File: config.mk
export PLATFORM = asap7
export DESIGN_NAME = syn_current_8b
export DESIGN_NICKNAME = d
export VERILOG_FILES = /design/src/rtl/snn_pkg.sv /design/src/rtl/syn_weight_rf.sv /design/src/rtl/syn_current_8b.sv
export SDC_FILE = /design/constraint.sdc
export NUM_CORES = 1
export LEC_CHECK = 0
export BUFFER_PORTS_ARGS = -buffer_cell BUFx2_ASAP7_75t_R
export CORE_MARGIN = 2
export CORE_UTILIZATION = 56
export CORNER = BC
export CTS_CLUSTER_DIAMETER = 25
export DETAILED_ROUTE_END_ITERATION = 8
export PLACE_DENSITY = 0.79
export SLEW_MARGIN = 30
export SYNTH_ARGS = -nofsm -noshare
export SYNTH_HDL_FRONTEND = slang
export SYNTH_HIERARCHICAL = 1
export SYNTH_MINIMUM_KEEP_SIZE = 0
export SYNTH_SLANG_ARGS = --single-unit
export TNS_END_PERCENT = 50
File: constraint.sdc
# times in ps, capacitances in fF
create_clock -name clk -period 680 [get_ports clk]
set_input_delay 34 -clock clk [delete_from_list [all_inputs] [get_ports clk]]
set_output_delay 34 -clock clk [all_outputs]
set_load 0.5 [all_outputs]
File: src/rtl/snn_pkg.sv
// -----------------------------------------------------------------------------
// snn_pkg
// Shared types and helpers for the spiking-neuron datapath (synaptic current
// stage and QIF neuron).
//   SYN_W    : width of the signed synaptic current / weights
//   syn_t    : signed SYN_W-bit value
//   sat_res_t: saturated value plus a flag that is set when clamping occurred
//   sat8()   : clamp a wide signed accumulator into syn_t range [-128, 127]
// -----------------------------------------------------------------------------
package snn_pkg;

    localparam int SYN_W    = 8;
    // Widest accumulator any caller hands to sat8(); narrower callers sign-extend.
    localparam int SAT_IN_W = 16;

    typedef logic signed [SYN_W-1:0] syn_t;

    typedef struct packed {
        syn_t val;
        logic ovf;
    } sat_res_t;

    function automatic sat_res_t sat8(input logic signed [SAT_IN_W-1:0] acc);
        localparam logic signed [SAT_IN_W-1:0] SYN_MAX = 127;
        localparam logic signed [SAT_IN_W-1:0] SYN_MIN = -128;
        sat_res_t r;
        r.val = acc[SYN_W-1:0];
        r.ovf = 1'b0;
        if (acc > SYN_MAX) begin
            r.val = 8'sd127;
            r.ovf = 1'b1;
        end else if (acc < SYN_MIN) begin
            r.val = -8'sd128;
            r.ovf = 1'b1;
        end
        return r;
    endfunction

endpackage

File: src/rtl/syn_weight_rf.sv
// -----------------------------------------------------------------------------
// syn_weight_rf
// N_IN x SYN_W signed weight register file, one write port, all entries read
// in parallel through a flattened bus.
//   clk, rst_n : clock, asynchronous active-high reset (clears all weights)
//   w_we       : write enable
//   w_addr     : write index; indices >= N_IN are ignored
//   w_data     : signed weight to write
//   w_flat     : all weights, entry i at bits [i*SYN_W +: SYN_W]
// -----------------------------------------------------------------------------
module syn_weight_rf
    import snn_pkg::*;
#(
    parameter int N_IN = 4
) (
    input  logic                      clk,
    input  logic                      rst_n,
    input  logic                      w_we,
    input  logic [$clog2(N_IN)-1:0]   w_addr,
    input  logic [SYN_W-1:0]          w_data,
    output logic [N_IN*SYN_W-1:0]     w_flat
);

    syn_t w_q [N_IN];

    always_ff @(posedge clk or posedge rst_n) begin
        if (rst_n) begin
            for (int i = 0; i < N_IN; i++) w_q[i] <= '0;
        end else if (w_we && (int'(w_addr) < N_IN)) begin
            // Guard matters only when N_IN is not a power of two.
            w_q[w_addr] <= w_data;
        end
    end

    always_comb begin
        w_flat = '0;
        for (int i = 0; i < N_IN; i++) w_flat[i*SYN_W +: SYN_W] = w_q[i];
    end

endmodule

File: src/rtl/syn_current_8b.sv
// -----------------------------------------------------------------------------
// syn_current_8b
// Leaky synaptic current integrator feeding the QIF neuron's I_syn input.
// Spikes are latched between update strobes; on each tick the current decays
// by I >>> DECAY_SHIFT, the weights of all hit inputs are added, and the
// result is clamped to 8 bits.
//   clk, rst_n : clock, asynchronous active-high reset
//   spike_in   : presynaptic spike pulses, one bit per input
//   tick       : update strobe
//   w_we/w_addr/w_data : weight write port
//   I_syn      : registered signed current
//   sat        : set for the update whose result was clamped
// -----------------------------------------------------------------------------
module syn_current_8b
    import snn_pkg::*;
#(
    parameter int N_IN        = 4,
    parameter int DECAY_SHIFT = 2
) (
    input  logic                    clk,
    input  logic                    rst_n,
    input  logic [N_IN-1:0]         spike_in,
    input  logic                    tick,
    input  logic                    w_we,
    input  logic [$clog2(N_IN)-1:0] w_addr,
    input  logic [SYN_W-1:0]        w_data,
    output logic [SYN_W-1:0]        I_syn,
    output logic                    sat
);

    localparam int ACC_W = SYN_W + $clog2(N_IN) + 1;

    logic [N_IN*SYN_W-1:0] w_flat;
    logic [N_IN-1:0]       pend;
    logic [N_IN-1:0]       hit_p0;
    syn_t                  cur_p0;
    syn_t                  wi_p0;
    logic signed [ACC_W-1:0]    acc_p0;
    logic signed [SAT_IN_W-1:0] acc16_p0;
    sat_res_t              res_p0;

    syn_weight_rf #(.N_IN(N_IN)) u_rf (
        .clk    (clk),
        .rst_n  (rst_n),
        .w_we   (w_we),
        .w_addr (w_addr),
        .w_data (w_data),
        .w_flat (w_flat)
    );

    // Spike latch: a repeat spike before the tick collapses into one hit.
    always_ff @(posedge clk or posedge rst_n) begin
        if (rst_n)     pend <= '0;
        else if (tick) pend <= '0;
        else           pend <= pend | spike_in;
    end

    // Stage 0: decay + weighted sum. The RF still holds the pre-write weight
    // during a colliding write, so the update naturally uses the old value.
    always_comb begin
        hit_p0 = pend | spike_in;
        cur_p0 = I_syn;
        wi_p0  = '0;
        acc_p0 = ACC_W'(cur_p0) - ACC_W'(cur_p0 >>> DECAY_SHIFT);
        for (int i = 0; i < N_IN; i++) begin
            wi_p0 = w_flat[i*SYN_W +: SYN_W];
            if (hit_p0[i]) acc_p0 = acc_p0 + ACC_W'(wi_p0);
        end
        acc16_p0 = SAT_IN_W'(acc_p0);
        res_p0   = sat8(acc16_p0);
    end

    // Stage 1: output registers, loaded only on tick.
    always_ff @(posedge clk or posedge rst_n) begin
        if (rst_n) begin
            I_syn <= '0;
            sat   <= 1'b0;
        end else if (tick) begin
            I_syn <= res_p0.val;
            sat   <= res_p0.ovf;
        end
    end

endmodule

File: asap7_excerpts/config.mk
# Excerpt of asap7/config.mk
# The design's config.mk overrides what is set with ?=.
export DONT_USE_CELLS          = *x1p*_ASAP7* *xp*_ASAP7*
export DONT_USE_CELLS          += SDF* ICG*
export IO_PLACER_H             ?= M4
export IO_PLACER_V             ?= M5
export MIN_ROUTING_LAYER       ?= M2
export MIN_CLK_ROUTING_LAYER   ?= M4
export MAX_ROUTING_LAYER       ?= M7
File: asap7_excerpts/tech.lef
# Excerpt of asap7/lef/asap7_tech_1x_201209.lef
LAYER M1
  TYPE ROUTING ;
  DIRECTION VERTICAL ;
  PITCH 0.036 ;
  WIDTH 0.018 ;
END M1
LAYER M2
  TYPE ROUTING ;
  DIRECTION HORIZONTAL ;
  WIDTH 0.018 ;
  PITCH 0.045 0.036 ;
END M2
LAYER M3
  TYPE ROUTING ;
  DIRECTION VERTICAL ;
  PITCH 0.036 ;
  WIDTH 0.018 ;
END M3
LAYER M4
  TYPE ROUTING ;
  DIRECTION HORIZONTAL ;
  PITCH 0.048 ;
  WIDTH 0.024 ;
END M4
LAYER M5
  TYPE ROUTING ;
  DIRECTION VERTICAL ;
  PITCH 0.048 ;
  WIDTH 0.024 ;
END M5
LAYER M6
  TYPE ROUTING ;
  DIRECTION HORIZONTAL ;
  PITCH 0.064 ;
  WIDTH 0.032 ;
END M6
LAYER M7
  TYPE ROUTING ;
  DIRECTION VERTICAL ;
  PITCH 0.064 ;
  WIDTH 0.032 ;
  TYPE ROUTING ;
  DIRECTION VERTICAL ;
END M7
# Excerpt of asap7/lef/asap7sc7p5t_28_R_1x_220121a.lef
SITE asap7sc7p5t
  CLASS CORE ;
  SIZE 0.054 BY 0.270 ;
END asap7sc7p5t
File: asap7_excerpts/setRC.tcl
# Excerpt of asap7/setRC.tcl
# kohm/um and fF/um, for estimates until the routed wires are extracted.
set_layer_rc -layer M2 -resistance 4.62311E-02 -capacitance 1.84542E-01
set_layer_rc -layer M3 -resistance 3.63251E-02 -capacitance 1.53955E-01
set_layer_rc -layer M4 -resistance 2.03083E-02 -capacitance 1.89434E-01
set_layer_rc -layer M5 -resistance 1.93005E-02 -capacitance 1.71593E-01
set_layer_rc -layer M6 -resistance 1.18619E-02 -capacitance 1.76146E-01
set_layer_rc -layer M7 -resistance 1.25311E-02 -capacitance 1.47030E-01
set_wire_rc -signal -resistance 3.23151E-02 -capacitance 1.73323E-01
set_wire_rc -clock -resistance 5.13971E-02 -capacitance 1.44549E-01
File: asap7_excerpts/cells.lib
/* Parts of the Liberty data used for synthesis and timing (excerpt, values as in the source).
   Cells: for some kinds of gate, the type with the most instances after synthesis of the first run.
   Some cells of the worst setup path after layout of the first run are included. Delay tables are
   given for some arcs of that path. Where several tables fit an arc's edges, the slowest sets its
   delay; tables that set no delay on this path are left out. All files have the units and
   conditions of the first. Other cells, attributes and tables are omitted. */
/* asap7/lib/NLDM/asap7sc7p5t_INVBUF_RVT_FF_nldm_220122.lib.gz */
library (asap7sc7p5t_INVBUF_RVT_FF_nldm_211120) {
  delay_model : table_lookup;
  capacitive_load_unit (1,ff);
  leakage_power_unit : "1pW";
  time_unit : "1ps";
  voltage_unit : "1V";
  nom_temperature : 0;
  nom_voltage : 0.77;
  operating_conditions (PVT_0P77V_0C) {
    process : 1;
    temperature : 0;
    voltage : 0.77;
  }
  lu_table_template (delay_template_7x7_x1) {
    variable_1 : input_net_transition;
    variable_2 : total_output_net_capacitance;
  }
  cell (INVx1_ASAP7_75t_R) {
    area : 0.04374;
    leakage_power () {
      value : 32.6162;
    }
    pin (Y) {
      direction : output;
      function : "!A";
    }
    pin (A) {
      direction : input;
      capacitance : 0.683716;
    }
  }
  cell (INVx3_ASAP7_75t_R) {
    area : 0.0729;
    pin (Y) {
      direction : output;
      function : "!A";
      timing () {
        related_pin : "A";
        timing_sense : negative_unate;
        timing_type : combinational;
        cell_fall (delay_template_7x7_x1) {
          index_1 ("5, 10, 20, 40, 80, 160, 320");
          index_2 ("1.44, 2.88, 5.76, 11.52, 23.04, 46.08, 92.16");
          values ( \
            "3.94595, 5.15738, 7.41293, 11.901, 20.8236, 38.685, 74.3975", \
            "4.88319, 6.47355, 8.99894, 13.435, 22.4194, 40.3153, 75.9561", \
            "6.05869, 8.23703, 11.5694, 16.7122, 25.6521, 43.4184, 79.0566", \
            "7.5174, 10.3766, 14.8628, 21.7159, 32.1808, 49.7489, 85.6011", \
            "9.16174, 12.9761, 18.9832, 28.1473, 41.9186, 62.8259, 98.5197", \
            "10.7417, 15.8353, 23.78, 36.1412, 54.7289, 82.2742, 124.39", \
            "11.5176, 18.3699, 29.0326, 45.4385, 70.5542, 107.662, 162.674" \
          );
        }
      }
    }
    pin (A) {
      direction : input;
      capacitance : 1.95945;
    }
  }
}
/* asap7/lib/NLDM/asap7sc7p5t_SIMPLE_RVT_FF_nldm_211120.lib.gz */
library (asap7sc7p5t_SIMPLE_RVT_FF_nldm_250407) {
  lu_table_template (delay_template_7x7) {
    variable_1 : input_net_transition;
    variable_2 : total_output_net_capacitance;
  }
  cell (FAx1_ASAP7_75t_R) {
    area : 0.20412;
    pin (CON) {
      direction : output;
      function : "(!A * !B) + (!A * !CI) + (!B * !CI)";
      timing () {
        related_pin : "A";
        timing_sense : negative_unate;
        timing_type : combinational;
        when : "(!B * CI)";
        cell_fall (delay_template_7x7) {
          index_1 ("5, 10, 20, 40, 80, 160, 320");
          index_2 ("0.72, 1.44, 2.88, 5.76, 11.52, 23.04, 46.08");
          values ( \
            "11.2868, 14.2678, 20.1642, 31.8846, 55.2723, 101.961, 195.449", \
            "12.3864, 15.3753, 21.2833, 33.0175, 56.4085, 103.143, 196.633", \
            "14.2631, 17.4043, 23.3177, 35.0709, 58.4742, 105.228, 198.661", \
            "16.9753, 20.5431, 27.0434, 39.0475, 62.503, 109.279, 202.736", \
            "20.6857, 25.0048, 32.6845, 46.1267, 70.4982, 117.272, 210.781", \
            "25.0819, 30.6385, 40.4044, 56.6744, 84.2886, 133.316, 226.885", \
            "29.6008, 37.0411, 49.752, 70.578, 104.432, 160.376, 258.969" \
          );
        }
      }
    }
    pin (SN) {
      direction : output;
      function : "(A * B * !CI) + (A * !B * CI) + (!A * B * CI) + (!A * !B * !CI)";
    }
    pin (A) {
      direction : input;
      capacitance : 2.04328;
    }
    pin (B) {
      direction : input;
      capacitance : 2.24198;
    }
    pin (CI) {
      direction : input;
      capacitance : 1.65129;
    }
  }
  cell (NAND2x1_ASAP7_75t_R) {
    area : 0.08748;
    cell_leakage_power : 73.0228;
    leakage_power () {
      value : 73.0228;
    }
    pin (Y) {
      direction : output;
      function : "(!A) + (!B)";
    }
    pin (A) {
      direction : input;
      capacitance : 1.07898;
    }
    pin (B) {
      direction : input;
      capacitance : 1.08055;
    }
  }
  cell (OR3x1_ASAP7_75t_R) {
    area : 0.08748;
    pin (Y) {
      direction : output;
      function : "(A) + (B) + (C)";
      timing () {
        related_pin : "B";
        timing_sense : positive_unate;
        timing_type : combinational;
        cell_fall (delay_template_7x7) {
          index_1 ("5, 10, 20, 40, 80, 160, 320");
          index_2 ("0.72, 1.44, 2.88, 5.76, 11.52, 23.04, 46.08");
          values ( \
            "19.2169, 21.7814, 26.0397, 33.4254, 47.1044, 73.8192, 127.044", \
            "20.2748, 22.8326, 27.0857, 34.4821, 48.1633, 74.8882, 128.115", \
            "22.4748, 25.0305, 29.2927, 36.6892, 50.3726, 77.0935, 130.352", \
            "25.9875, 28.6273, 33.0291, 40.5594, 54.3197, 81.0686, 134.302", \
            "31.447, 34.216, 38.7115, 46.3394, 60.2711, 87.1582, 140.417", \
            "40.3625, 43.3191, 47.9924, 55.8124, 69.782, 96.7108, 150.181", \
            "54.7927, 58.0733, 63.2417, 71.4313, 85.6963, 112.686, 165.906" \
          );
        }
      }
    }
    pin (A) {
      direction : input;
      capacitance : 0.653695;
    }
    pin (B) {
      direction : input;
      capacitance : 0.613187;
    }
    pin (C) {
      direction : input;
      capacitance : 0.646268;
    }
  }
}
/* asap7/lib/NLDM/asap7sc7p5t_SEQ_RVT_FF_nldm_220123.lib */
library (asap7sc7p5t_SEQ_RVT_FF_nldm_220123) {
  cell (DFFASRHQNx1_ASAP7_75t_R) {
    area : 0.37908;
    leakage_power () {
      value : 190.671;
    }
    pin (QN) {
      direction : output;
      function : "IQN";
    }
    pin (CLK) {
      direction : input;
      capacitance : 0.503152;
    }
    pin (D) {
      direction : input;
      capacitance : 0.623429;
    }
    pin (RESETN) {
      direction : input;
      capacitance : 0.802909;
    }
    pin (SETN) {
      direction : input;
      capacitance : 1.16446;
    }
    ff (IQN,IQNN) {
      clear : "!SETN";
      clocked_on : "CLK";
      next_state : "!D";
      preset : "!RESETN";
    }
  }
}
# Word-level counts from Yosys, hierarchy flattened
# Cells that the tools add are included.
# totals
elab_cells	29
regBits	45
in_bits	18
output_inout_bits	9
# op_classes
n_lt_le_gt_ge	4
addsub	5
n_bitwise	2
mux	10
n_reduce_logical	1
# op_table
op	n
$mux W11	4
$add A11 B8 Y11	3
$bwmux W32	1
$mux W9	2
$demux W8 S2	1
$gt A11 B8 Y1 const B	1
$lt A11 B8 Y1 const B	1
$add A9 B8 Y10	1
$sub A8 B6 Y9	1
$mux W8	1
$mux W4	1
$or A4 B4 Y4	1
$ge A3 B3 Y1 const B	1
$lt A3 B1 Y1 const B	1
$not A2 Y3	1
$logic_and A1 B1 Y1	1

# Logic depth before layout (Yosys ltp)
# Gate-level depths: netlist of the first run.
# depth
depth_word	12
mapped_depth	35
depth_no_buf	35

# By module
# Netlist of the first run, hierarchy kept.
# by_module_without_submodules
mod	area_each_um2	cells_each	n_inst	seq_area_each_um2
syn_current_8b	33.549	286	1	4.928
syn_weight_rf	22.380	153	1	12.131

# Worst setup path after synthesis of the first run
# Ideal clock, no wire load.
# synth_path
path_type	flip-flop to flip-flop
from	register I_syn[2]
to	register I_syn[3]
synth_period_minus_slack_ps	769.4
path_stages_with_launch	33
setup_slack_ps	-89.4
setup_ps	5.3
arrival_time_ps	764.1
path_buffers	0
required_time_ps	674.7
cell_sequence	DFFASRHQNx1 -> INVx3 -> AND2x2 -> FAx1 -> FAx1 -> FAx1 -> FAx1 -> INVx1 -> FAx1 -> NAND2x1 -> OAI21x1 -> INVx1 -> FAx1 -> INVx1 -> FAx1 -> FAx1 -> NAND2x1 -> OAI21x1 -> FAx1 -> FAx1 -> INVx1 -> FAx1 -> AND2x2 -> AO31x2 -> INVx1 -> OA211x2 -> OA21x2 -> FAx1 -> AND3x1 -> OR3x1 -> OA31x2 -> OA211x2 -> OA22x2
# synth_via
elab_chain_cells	12
elab_cells_between_ends	13
cone_classes	5 x add/sub; 2 x order compare; 6 x mux
# synth_rtl
item	line	rtl
start, declared	syn_current_8b.sv:27	output logic [SYN_W-1:0] I_syn,
start signal, assigned	syn_current_8b.sv:79	I_syn <= res_p0.val;
$sub A8 B6 Y9 (*)	syn_current_8b.sv:64	acc_p0 = ACC_W'(cur_p0) - ACC_W'(cur_p0 >>> DECAY_SHIFT);
$add A9 B8 Y10	syn_current_8b.sv:67	if (hit_p0[i]) acc_p0 = acc_p0 + ACC_W'(wi_p0);
$mux W11 (*)	syn_current_8b.sv:67	
$add A11 B8 Y11	syn_current_8b.sv:67	
$mux W11 (*)	syn_current_8b.sv:67	
$add A11 B8 Y11	syn_current_8b.sv:67	
$mux W11 (*)	syn_current_8b.sv:67	
$add A11 B8 Y11	syn_current_8b.sv:67	
$mux W11 (*)	syn_current_8b.sv:67	
$lt A11 B8 Y1	snn_pkg.sv:32	end else if (acc < SYN_MIN) begin
$mux W9	snn_pkg.sv:32	
$mux W9 (*)	snn_pkg.sv:29	if (acc > SYN_MAX) begin
# Mark *: on every way between the ends. The rest lies on a longest branch, timed or not.
# A chain may end at the register's enable or synchronous reset.

# Final worst setup path of the first run
# Ends and elaborated chain as after synthesis.

# Use of the excerpt's cells after synthesis of the first run
# synth_cells_by_type
cell	n	area_um2
INVx1	89	3.893
DFFASRHQNx1	45	17.059
NAND2x1	41	3.587
FAx1	30	6.124
OR3x1	17	1.487
INVx3	4	0.292
types not in the excerpt (35)	213	23.488
all cells	439	55.929

# Worst setup path after layout of the first run, arc by arc
# Extracted parasitics: loads include the wires, and delays are computed at the effective capacitance, not at the whole load.
# layout_path_start
path_type	flip-flop to flip-flop
launch_clk_at_ps	41.9
# layout_arcs
cell	pins	edge_in_out	input_wire_delay_ps	input_slew_ps	output_load_fF	cell_delay_ps
DFFASRHQNx1	CLK -> QN	rise -> rise	0.0	31.7	2.88	52.7
INVx3	A -> Y	rise -> fall	0.2	27.7	1.88	7.3
AND2x4	B -> Y	fall -> fall	0.1	9.1	2.17	14.2
FAx1	A -> CON	fall -> rise	0.1	6.6	1.94	20.8
XNOR2x2	B -> Y	rise -> rise	0.1	39.2	1.08	27.3
XNOR2x2	B -> Y	rise -> fall	0.1	8.4	4.06	29.4
FAx1	B -> CON	fall -> rise	0.6	15.9	2.37	26.8
FAx1	A -> CON	rise -> fall	0.3	43.6	0.73	17.3
INVx1	A -> Y	fall -> rise	0.0	22.9	2.46	15.4
FAx1	CI -> CON	rise -> fall	0.1	20.1	1.98	20.7
FAx1	CON -> SN	fall -> rise	0.0	30.3	1.29	17.8
NAND2x1	B -> Y	rise -> fall	0.1	36.0	1.70	12.6
[... 13 more ...]	--	--	--	--	--	--
FAx1	CI -> SN	fall -> rise	0.2	16.0	0.62	27.0
AND2x2	A -> Y	rise -> rise	0.0	25.2	1.05	17.3
AO31x2	B -> Y	rise -> rise	0.0	10.2	2.16	20.1
INVx1	A -> Y	rise -> fall	0.1	11.9	0.52	5.6
OA211x2	B -> Y	fall -> fall	0.0	5.9	1.46	25.9
OA21x2	A1 -> Y	fall -> fall	0.1	11.5	2.28	19.8
FAx1	B -> SN	fall -> fall	0.1	10.4	1.58	38.3
AND3x1	C -> Y	fall -> fall	0.1	36.2	0.66	19.0
OR3x1	B -> Y	fall -> fall	0.0	6.6	1.38	21.8
OA31x2	B1 -> Y	fall -> fall	0.1	12.4	4.87	27.4
OA211x2	C -> Y	fall -> fall	0.4	19.2	0.92	30.6
OA22x2	B2 -> Y	fall -> fall	0.1	9.8	0.72	18.9
# layout_path_end
arrival_time_ps	801.1
required_time_ps	723.4
setup_slack_ps	-77.6

==> run metrics, run 1 <==
status finished with violations; violated checks negative setup slack; Synth area leaders DFFASRHQNx1, FAx1, OA21x2; H-tree depth 2; total number of vias about 3,900; Chip Width ~14 microns; most frequent cells in the layout INVx1, BUFx3, DFFASRHQNx1, TIEHIx1, NAND2x1; share of cells above drive strength 1 just under 40%; maximum fanout along the worst path 8; Top Usage Layer GRT M2; First-pass DRT Iterations 4; Max-cap violations 0; FF+latch count, synth between 40 and 50; Period minus WS final 758 ps; crit-path leading delay family adder cells; Core Region around 97 sq um; Worst Skew just over 5 ps; setup violators final 9; CP peak stage delay 53 ps; RSZ-0062 raised after global routing yes; Worst Tran Pin Value just under 200 ps; ANT nets after route 0; # IOs 27; Slew Limit Fails 0; hpwl dp about 910 microns; GPL Wtd Cong 0.575; WL final 1090 microns; Syn Std Cell Area approximately 56 sq um; Initial Util between 50 and 60%; CP dominant cell by count FAx1; Fill cells around 540; Setup TNS -559 ps; pre-CTS setup slack -102 ps; sequential element share of the synthesized area 30.5%; critical path capture point type flip-flop; CTS sink count 45; non-filler cells, final 624; fin nets between 500 and 600; clock-pin slew on the worst setup and hold paths about 35 ps; reg2reg path depth 35; vias per cell around 6.3; slowest CP cell DFFASRHQNx1; P&R area growth vs syn 17.8%; M2 GRT Util 15.8%; CP Depth 35; Clk Tree Root Cell BUFx2; FMAX between 1 and 1.5 GHz; Synth warnings 33; CTS tree done; initial DRC count 64; crit start category flip-flop; relative slew slack 39.7%; Yosys top cell area share between 30% and 40%; global-route wire length before repair 1830 microns; part of the cycle the worst path needs 111%; Total GRT Usage 7.00%; gate count after technology mapping between 400 and 500; final hold violation count 0; # DRC 0; placed cell count about 600; Worst EP required about 720 ps; WS Path Type flip-flop to flip-flop; Avg WL per Cell between 1.5 and 2 microns; Die ar. 196 sq um; M3 Use GR between 10% and 20%; largest net degree at the start of global routing 33; Hold Crit Class input port to asynchronous set/reset pin; GR Layer Usage M4 1.89%; clock latency on the worst-skew pair 44 ps; commonest non-fill, non-tap cell in the layout INVx1; vias in the first global route roughly 3,800; input/output buffers 26; Die Ht about 14 microns; Buf/Inv on CP 7; n_diodes 0; CTS Buf Count 5; setup ws final -77.6 ps; floorplan row count 36; total grt overflow 0; Worst EP arrival approximately 800 ps; cell taking the most area after synthesis DFFASRHQNx1; Unique masters post-synth 41; Synth Area per Inst between 0.1 and 0.15 sq um; CTS max path bufs 2
-- worst register-to-register path, delay by kind of cell, from the launching register on --
family	cells	stage delay (ps)
buffers and inverters	7	74
AOI/OAI and AO/OA	9	202
adders and majority gates	9	252
and+or+nand+nor	8	122
DFF	1	53
xor gates and xnor gates	2	57
-- final cells by class --
class	instances	area, sq um	share of cell area, %
clock buffers	6	0.598	0.908
clock inverters	2	0.394	0.598
inverters	98	4.49	6.82
multi-input cells	276	32.6	49.5
flip-flops and latches	45	17.1	25.9
well taps	72	2.10	3.19
tie cells	45	1.97	2.99
repair buffers	80	6.68	10.1
-- per-stage QoR --
| stage | hold WS, ps | util, % | instance area (sq um) |
|---|---|---|---|
| CTS | 4.00 | 68.2 | 65.9 |
| finish | 2.42 | 68.2 | 65.9 |
| global placement | 38.8 | 66.7 | 64.5 |
| floorplan | 36.6 | - | 57.9 |
| detailed placement | 39.1 | 66.7 | 64.5 |
| global route | 2.69 | 68.2 | 65.9 |
-- timing repair --
action | CTS | global route
endpoints found under the hold margin | 0 | 0
hold buffers | 0 | 0
resized for setup | 1 | 0
endpoints found under the setup margin | 9 | 9
pin swaps | 7 | 7
setup buffers | 4 | 0
-- path summary, 6_finish.rpt --
path	start	to	slack (ps)
setup / recovery	I_syn[2]	I_syn[3]	-78
hold / removal	rst_n	pend[3]	2
setup reg to reg	I_syn[2]	I_syn[3]	-78
hold reg to reg	sat	sat	40
max in group asynchronous	rst_n	u_rf/w_flat[10]	610
min in group clk	w_data[4]	u_rf/w_flat[28]	7
-- routing by layer --
| layer | routed length (microns) | vias up |
|---|---|---|
| M1 | - | 1511 |
| M2 | 395 | 2240 |
| M3 | 580 | 180 |
| M4 | 102 | 12 |
| M5 | 12 | 0 |
| M6 | 0 | 0 |
| M7 | 0 | - |
-- cells by family after synthesis --
logic type / count (synthesis) / synth area share, %
XOR/XNOR: 17 / 4.93
AO/OA/AOI/OAI: 101 / 19.9
flip-flops: 45 / 30.5
AND/OR/NAND/NOR: 120 / 20.4
buffers and inverters: 116 / 11.3
adder cells (fa/ha/maj): 38 / 12.8
other: 2 / 0.156
-- registers in the layout, indices dropped and copies added (netlist names) --
name,cells
u_rf/w_flat,32
I_syn,8
pend,4
sat,1
-- Yosys cell counts (all sizes together) --
cell,count
OA21,39
AOI211,1
AND5,1
BUF,18
NAND3,1
OA31,1
TIEHI,2
AOI21,12
INV,98
AO32,1
XOR2,6
OR4,9
AND4,10
AND3,7
OR2,1
NOR2,9
AO21,22
XNOR2,11
DFFASRHQN,45
MAJ,8
OR5,1
OA22,3
OA211,8
AND2,22
NAND2,42
AO221,2
AO31,1
OAI21,10
OR3,17
FA,30
AO211,1
Power of run 1 is left out: the tool's default activity adds up to more than one toggle a clock period on the data nets, which glitch-free logic cannot reach.
==> run 2, diff against run 1 <==
Settings changed: ABC_AREA from default to 1, MAX_ROUTING_LAYER from default to M5.
==> run metrics, run 2 <==
WL final 1110 microns (+1.7%); Initial Util 58.3% (+0.35 points); clock-pin slew on the worst setup and hold paths 28 ps (-7 ps); Largest register FFs 32 (unchanged); vias per cell 6.23 (-1.4%); FFs w/ async S/R, synth 100% (unchanged); commonest non-fill, non-tap cell in the layout INVx1; FMAX 1.37 GHz (+3.8%); largest net degree at the start of global routing 33 (unchanged); reg2reg path depth 34 (-2.9%); Worst Skew 3.56 ps (-1.48 ps); GPL Wtd Cong 0.649 (+13%); Total GRT Usage 8.86% (+1.9 points); Die ar. 205 sq um (+4.8%); initial DRC count 103 (+61%); final design utilization 67.5% (-0.74 points); # DRC 0 (unchanged); CTS max path bufs 2 (unchanged); clock latency on the worst-skew pair 42 ps (-2 ps); Synth area leaders DFFASRHQNx1, OAI21x1, FAx1; final hold violation count 0 (unchanged); Most used DFF post-synth DFFASRHQNx1; Period minus WS final 730 ps (-27.5 ps); critical path capture point type flip-flop; Chip Width 14.3 microns (+2.4%); violated checks negative setup slack; placed cell count 631 (+3.1%); Worst Tran Pin Value 133 ps (-59.6 ps); R2R setup slack -50 ps (+28 ps); most common cell in the netlist INVx1; gate count after technology mapping 467 (+6.4%); setup ws final -50.1 ps (+27.5 ps); Avg WL per Cell 1.70 microns (-2.7%); H-tree depth 2 (unchanged); share of cells above drive strength 1 28.5% (-9.9 points); CTS sink count 45 (unchanged); slowest CP cell DFFASRHQNx1; maximum fanout along the worst path 6 (-2); global-route wire length before repair 1880 microns (+2.8%); hpwl dp 923 microns (+1.5%); sequential element share of the synthesized area 28.6% (-1.9 points); worst setup path end I_syn[6]; # IOs 27 (unchanged); Synth Area per Inst 0.128 sq um (+0.38%); M3 wire len 589 microns (+1.6%); Slew Limit Fails 0 (unchanged); most frequent cells in the layout INVx1, OAI21x1, DFFASRHQNx1, TIEHIx1, BUFx3; Hold Crit Class input port to asynchronous set/reset pin; crit start category flip-flop; status finished with violations; Worst R2R End I_syn[6]; n_diodes 0 (unchanged); M4 Wirelength 113 microns (+11%); relative slew slack 58.3% (+19 points); CTS tree done; FF+latch count, synth 45 (unchanged); Syn Std Cell Area 59.7 sq um (+6.8%); top cells by count, synth INVx1, OAI21x1, DFFASRHQNx1, NOR2x1, FAx1; non-filler cells, final 652 (+4.5%); total grt overflow 0 (unchanged); Worst EP arrival 759 ps (-42 ps); CTS Buf Count 5 (unchanged); Clk Tree Root Cell BUFx2; ANT nets after route 0 (unchanged); Worst EP required 709 ps (-15 ps); input/output buffers 26 (unchanged); Max-cap violations 0 (unchanged); part of the cycle the worst path needs 107% (-4.0 points); Die Ht 14.3 microns (+2.4%); First-pass DRT Iterations 2 (-2); DRT M2 WL 385 microns (-2.5%); WS Path Type flip-flop to flip-flop; total number of vias 4,061 (+3.0%); Core Region 102 sq um (+6.1%); Worst setup startpoint I_syn[0]; P&R area growth vs syn 15.8%; setup violators final 8 (-1); Yosys top cell area share 28.6% (-1.9 points); floorplan row count 37 (+2.8%); CP peak stage delay 50 ps (-3 ps); Synth warnings 33 (unchanged); RSZ-0062 raised after global routing yes; worst reg2reg path startpoint I_syn[0]; Unique masters post-synth 41 (unchanged); fin nets 626 (+4.5%); vias in the first global route 3,902 (+2.5%); CP dominant cell by count FAx1; cell taking the most area after synthesis DFFASRHQNx1
==> run 2: layout make-up <==
cell class,instances,area [sq um]
Sequential cell,45,17.1
Multi-Input combinational cell,292,35.5
Fill cell,567,33.4
Inverter,114,5.48
Timing Repair Buffer,75,6.40
Tie cell,45,1.97
Tap cell,74,2.16
Clock buffer,7,0.612
==> run 2: timing repair <==
| item | CTS | global route |
|---|---|---|
| resized for setup | 4 | 0 |
| hold buffers | 0 | 1 |
| setup buffers | 8 | 3 |
| hold endpoints to repair | 0 | 4 |
| pin swaps | 3 | 2 |
| endpoints found under the setup margin | 8 | 8 |
==> run 2: stage by stage <==
| stage | TNS [ps] | hold slack, ps | setup slack [ps] | instance area, sq um |
|---|---|---|---|---|
| 2_1_floorplan | -244 | 36.6 | -37.9 | 61.7 |
| 3_3_place_gp | -300 | 41.0 | -45.1 | 67.0 |
| 3_5_place_dp | -437 | 41.2 | -62.7 | 67.0 |
| 4_1_cts | -299 | 6.55 | -43.4 | 68.5 |
| 5_1_grt | -572 | 5.03 | -76.7 | 69.1 |
| 6_report | -358 | 6.93 | -50.1 | 69.1 |
==> run 2: per-layer routing <==
metal	global-route usage [%]	part of all wire, %
M7	-	0
M6	-	0
M5	1.26	1.7
M4	1.76	10
M3	14.5	53
M2	15.3	35
==> run 2: kinds of logic (layout without fill, tap and decap cells) <==
| logic type | after synthesis | after routing | share of synthesized area [%] |
|---|---|---|---|
| xor+xnor | 15 | 15 | 4.05 |
| compound gates | 121 | 121 | 22.8 |
| flops | 45 | 45 | 28.6 |
| simple gates | 126 | 126 | 22.1 |
| fa+ha+maj | 30 | 30 | 10.3 |
| other cells | 2 | 45 | 0.146 |
| buf+inv | 128 | 196 | 12.2 |
==> run 2: critical path, delay by kind of cell (launching register included) <==
family / cells / cell delay, ps
AOI/OAI and AO/OA: 7 / 116
xor gates and xnor gates: 1 / 26
adders and majority gates: 11 / 311
buffers and inverters: 7 / 92
DFF: 1 / 50
and+or+nand+nor: 8 / 118
==> run 2: how the worst min path moves through the flow <==
stage | depth (start not counted) | start | endpoint | slack [ps]
after global routing | 3 | rst_n | u_rf/w_flat[24] | 5
after CTS | 2 | rst_n | pend[3] | 7
final | 3 | rst_n | u_rf/w_flat[30] | 7
after detailed placement | 1 | sat | sat | 41
after global placement | 1 | sat | sat | 41
after floorplan | 1 | rst_n | I_syn[0] | 37
Power of run 2 is left out for the same reason.
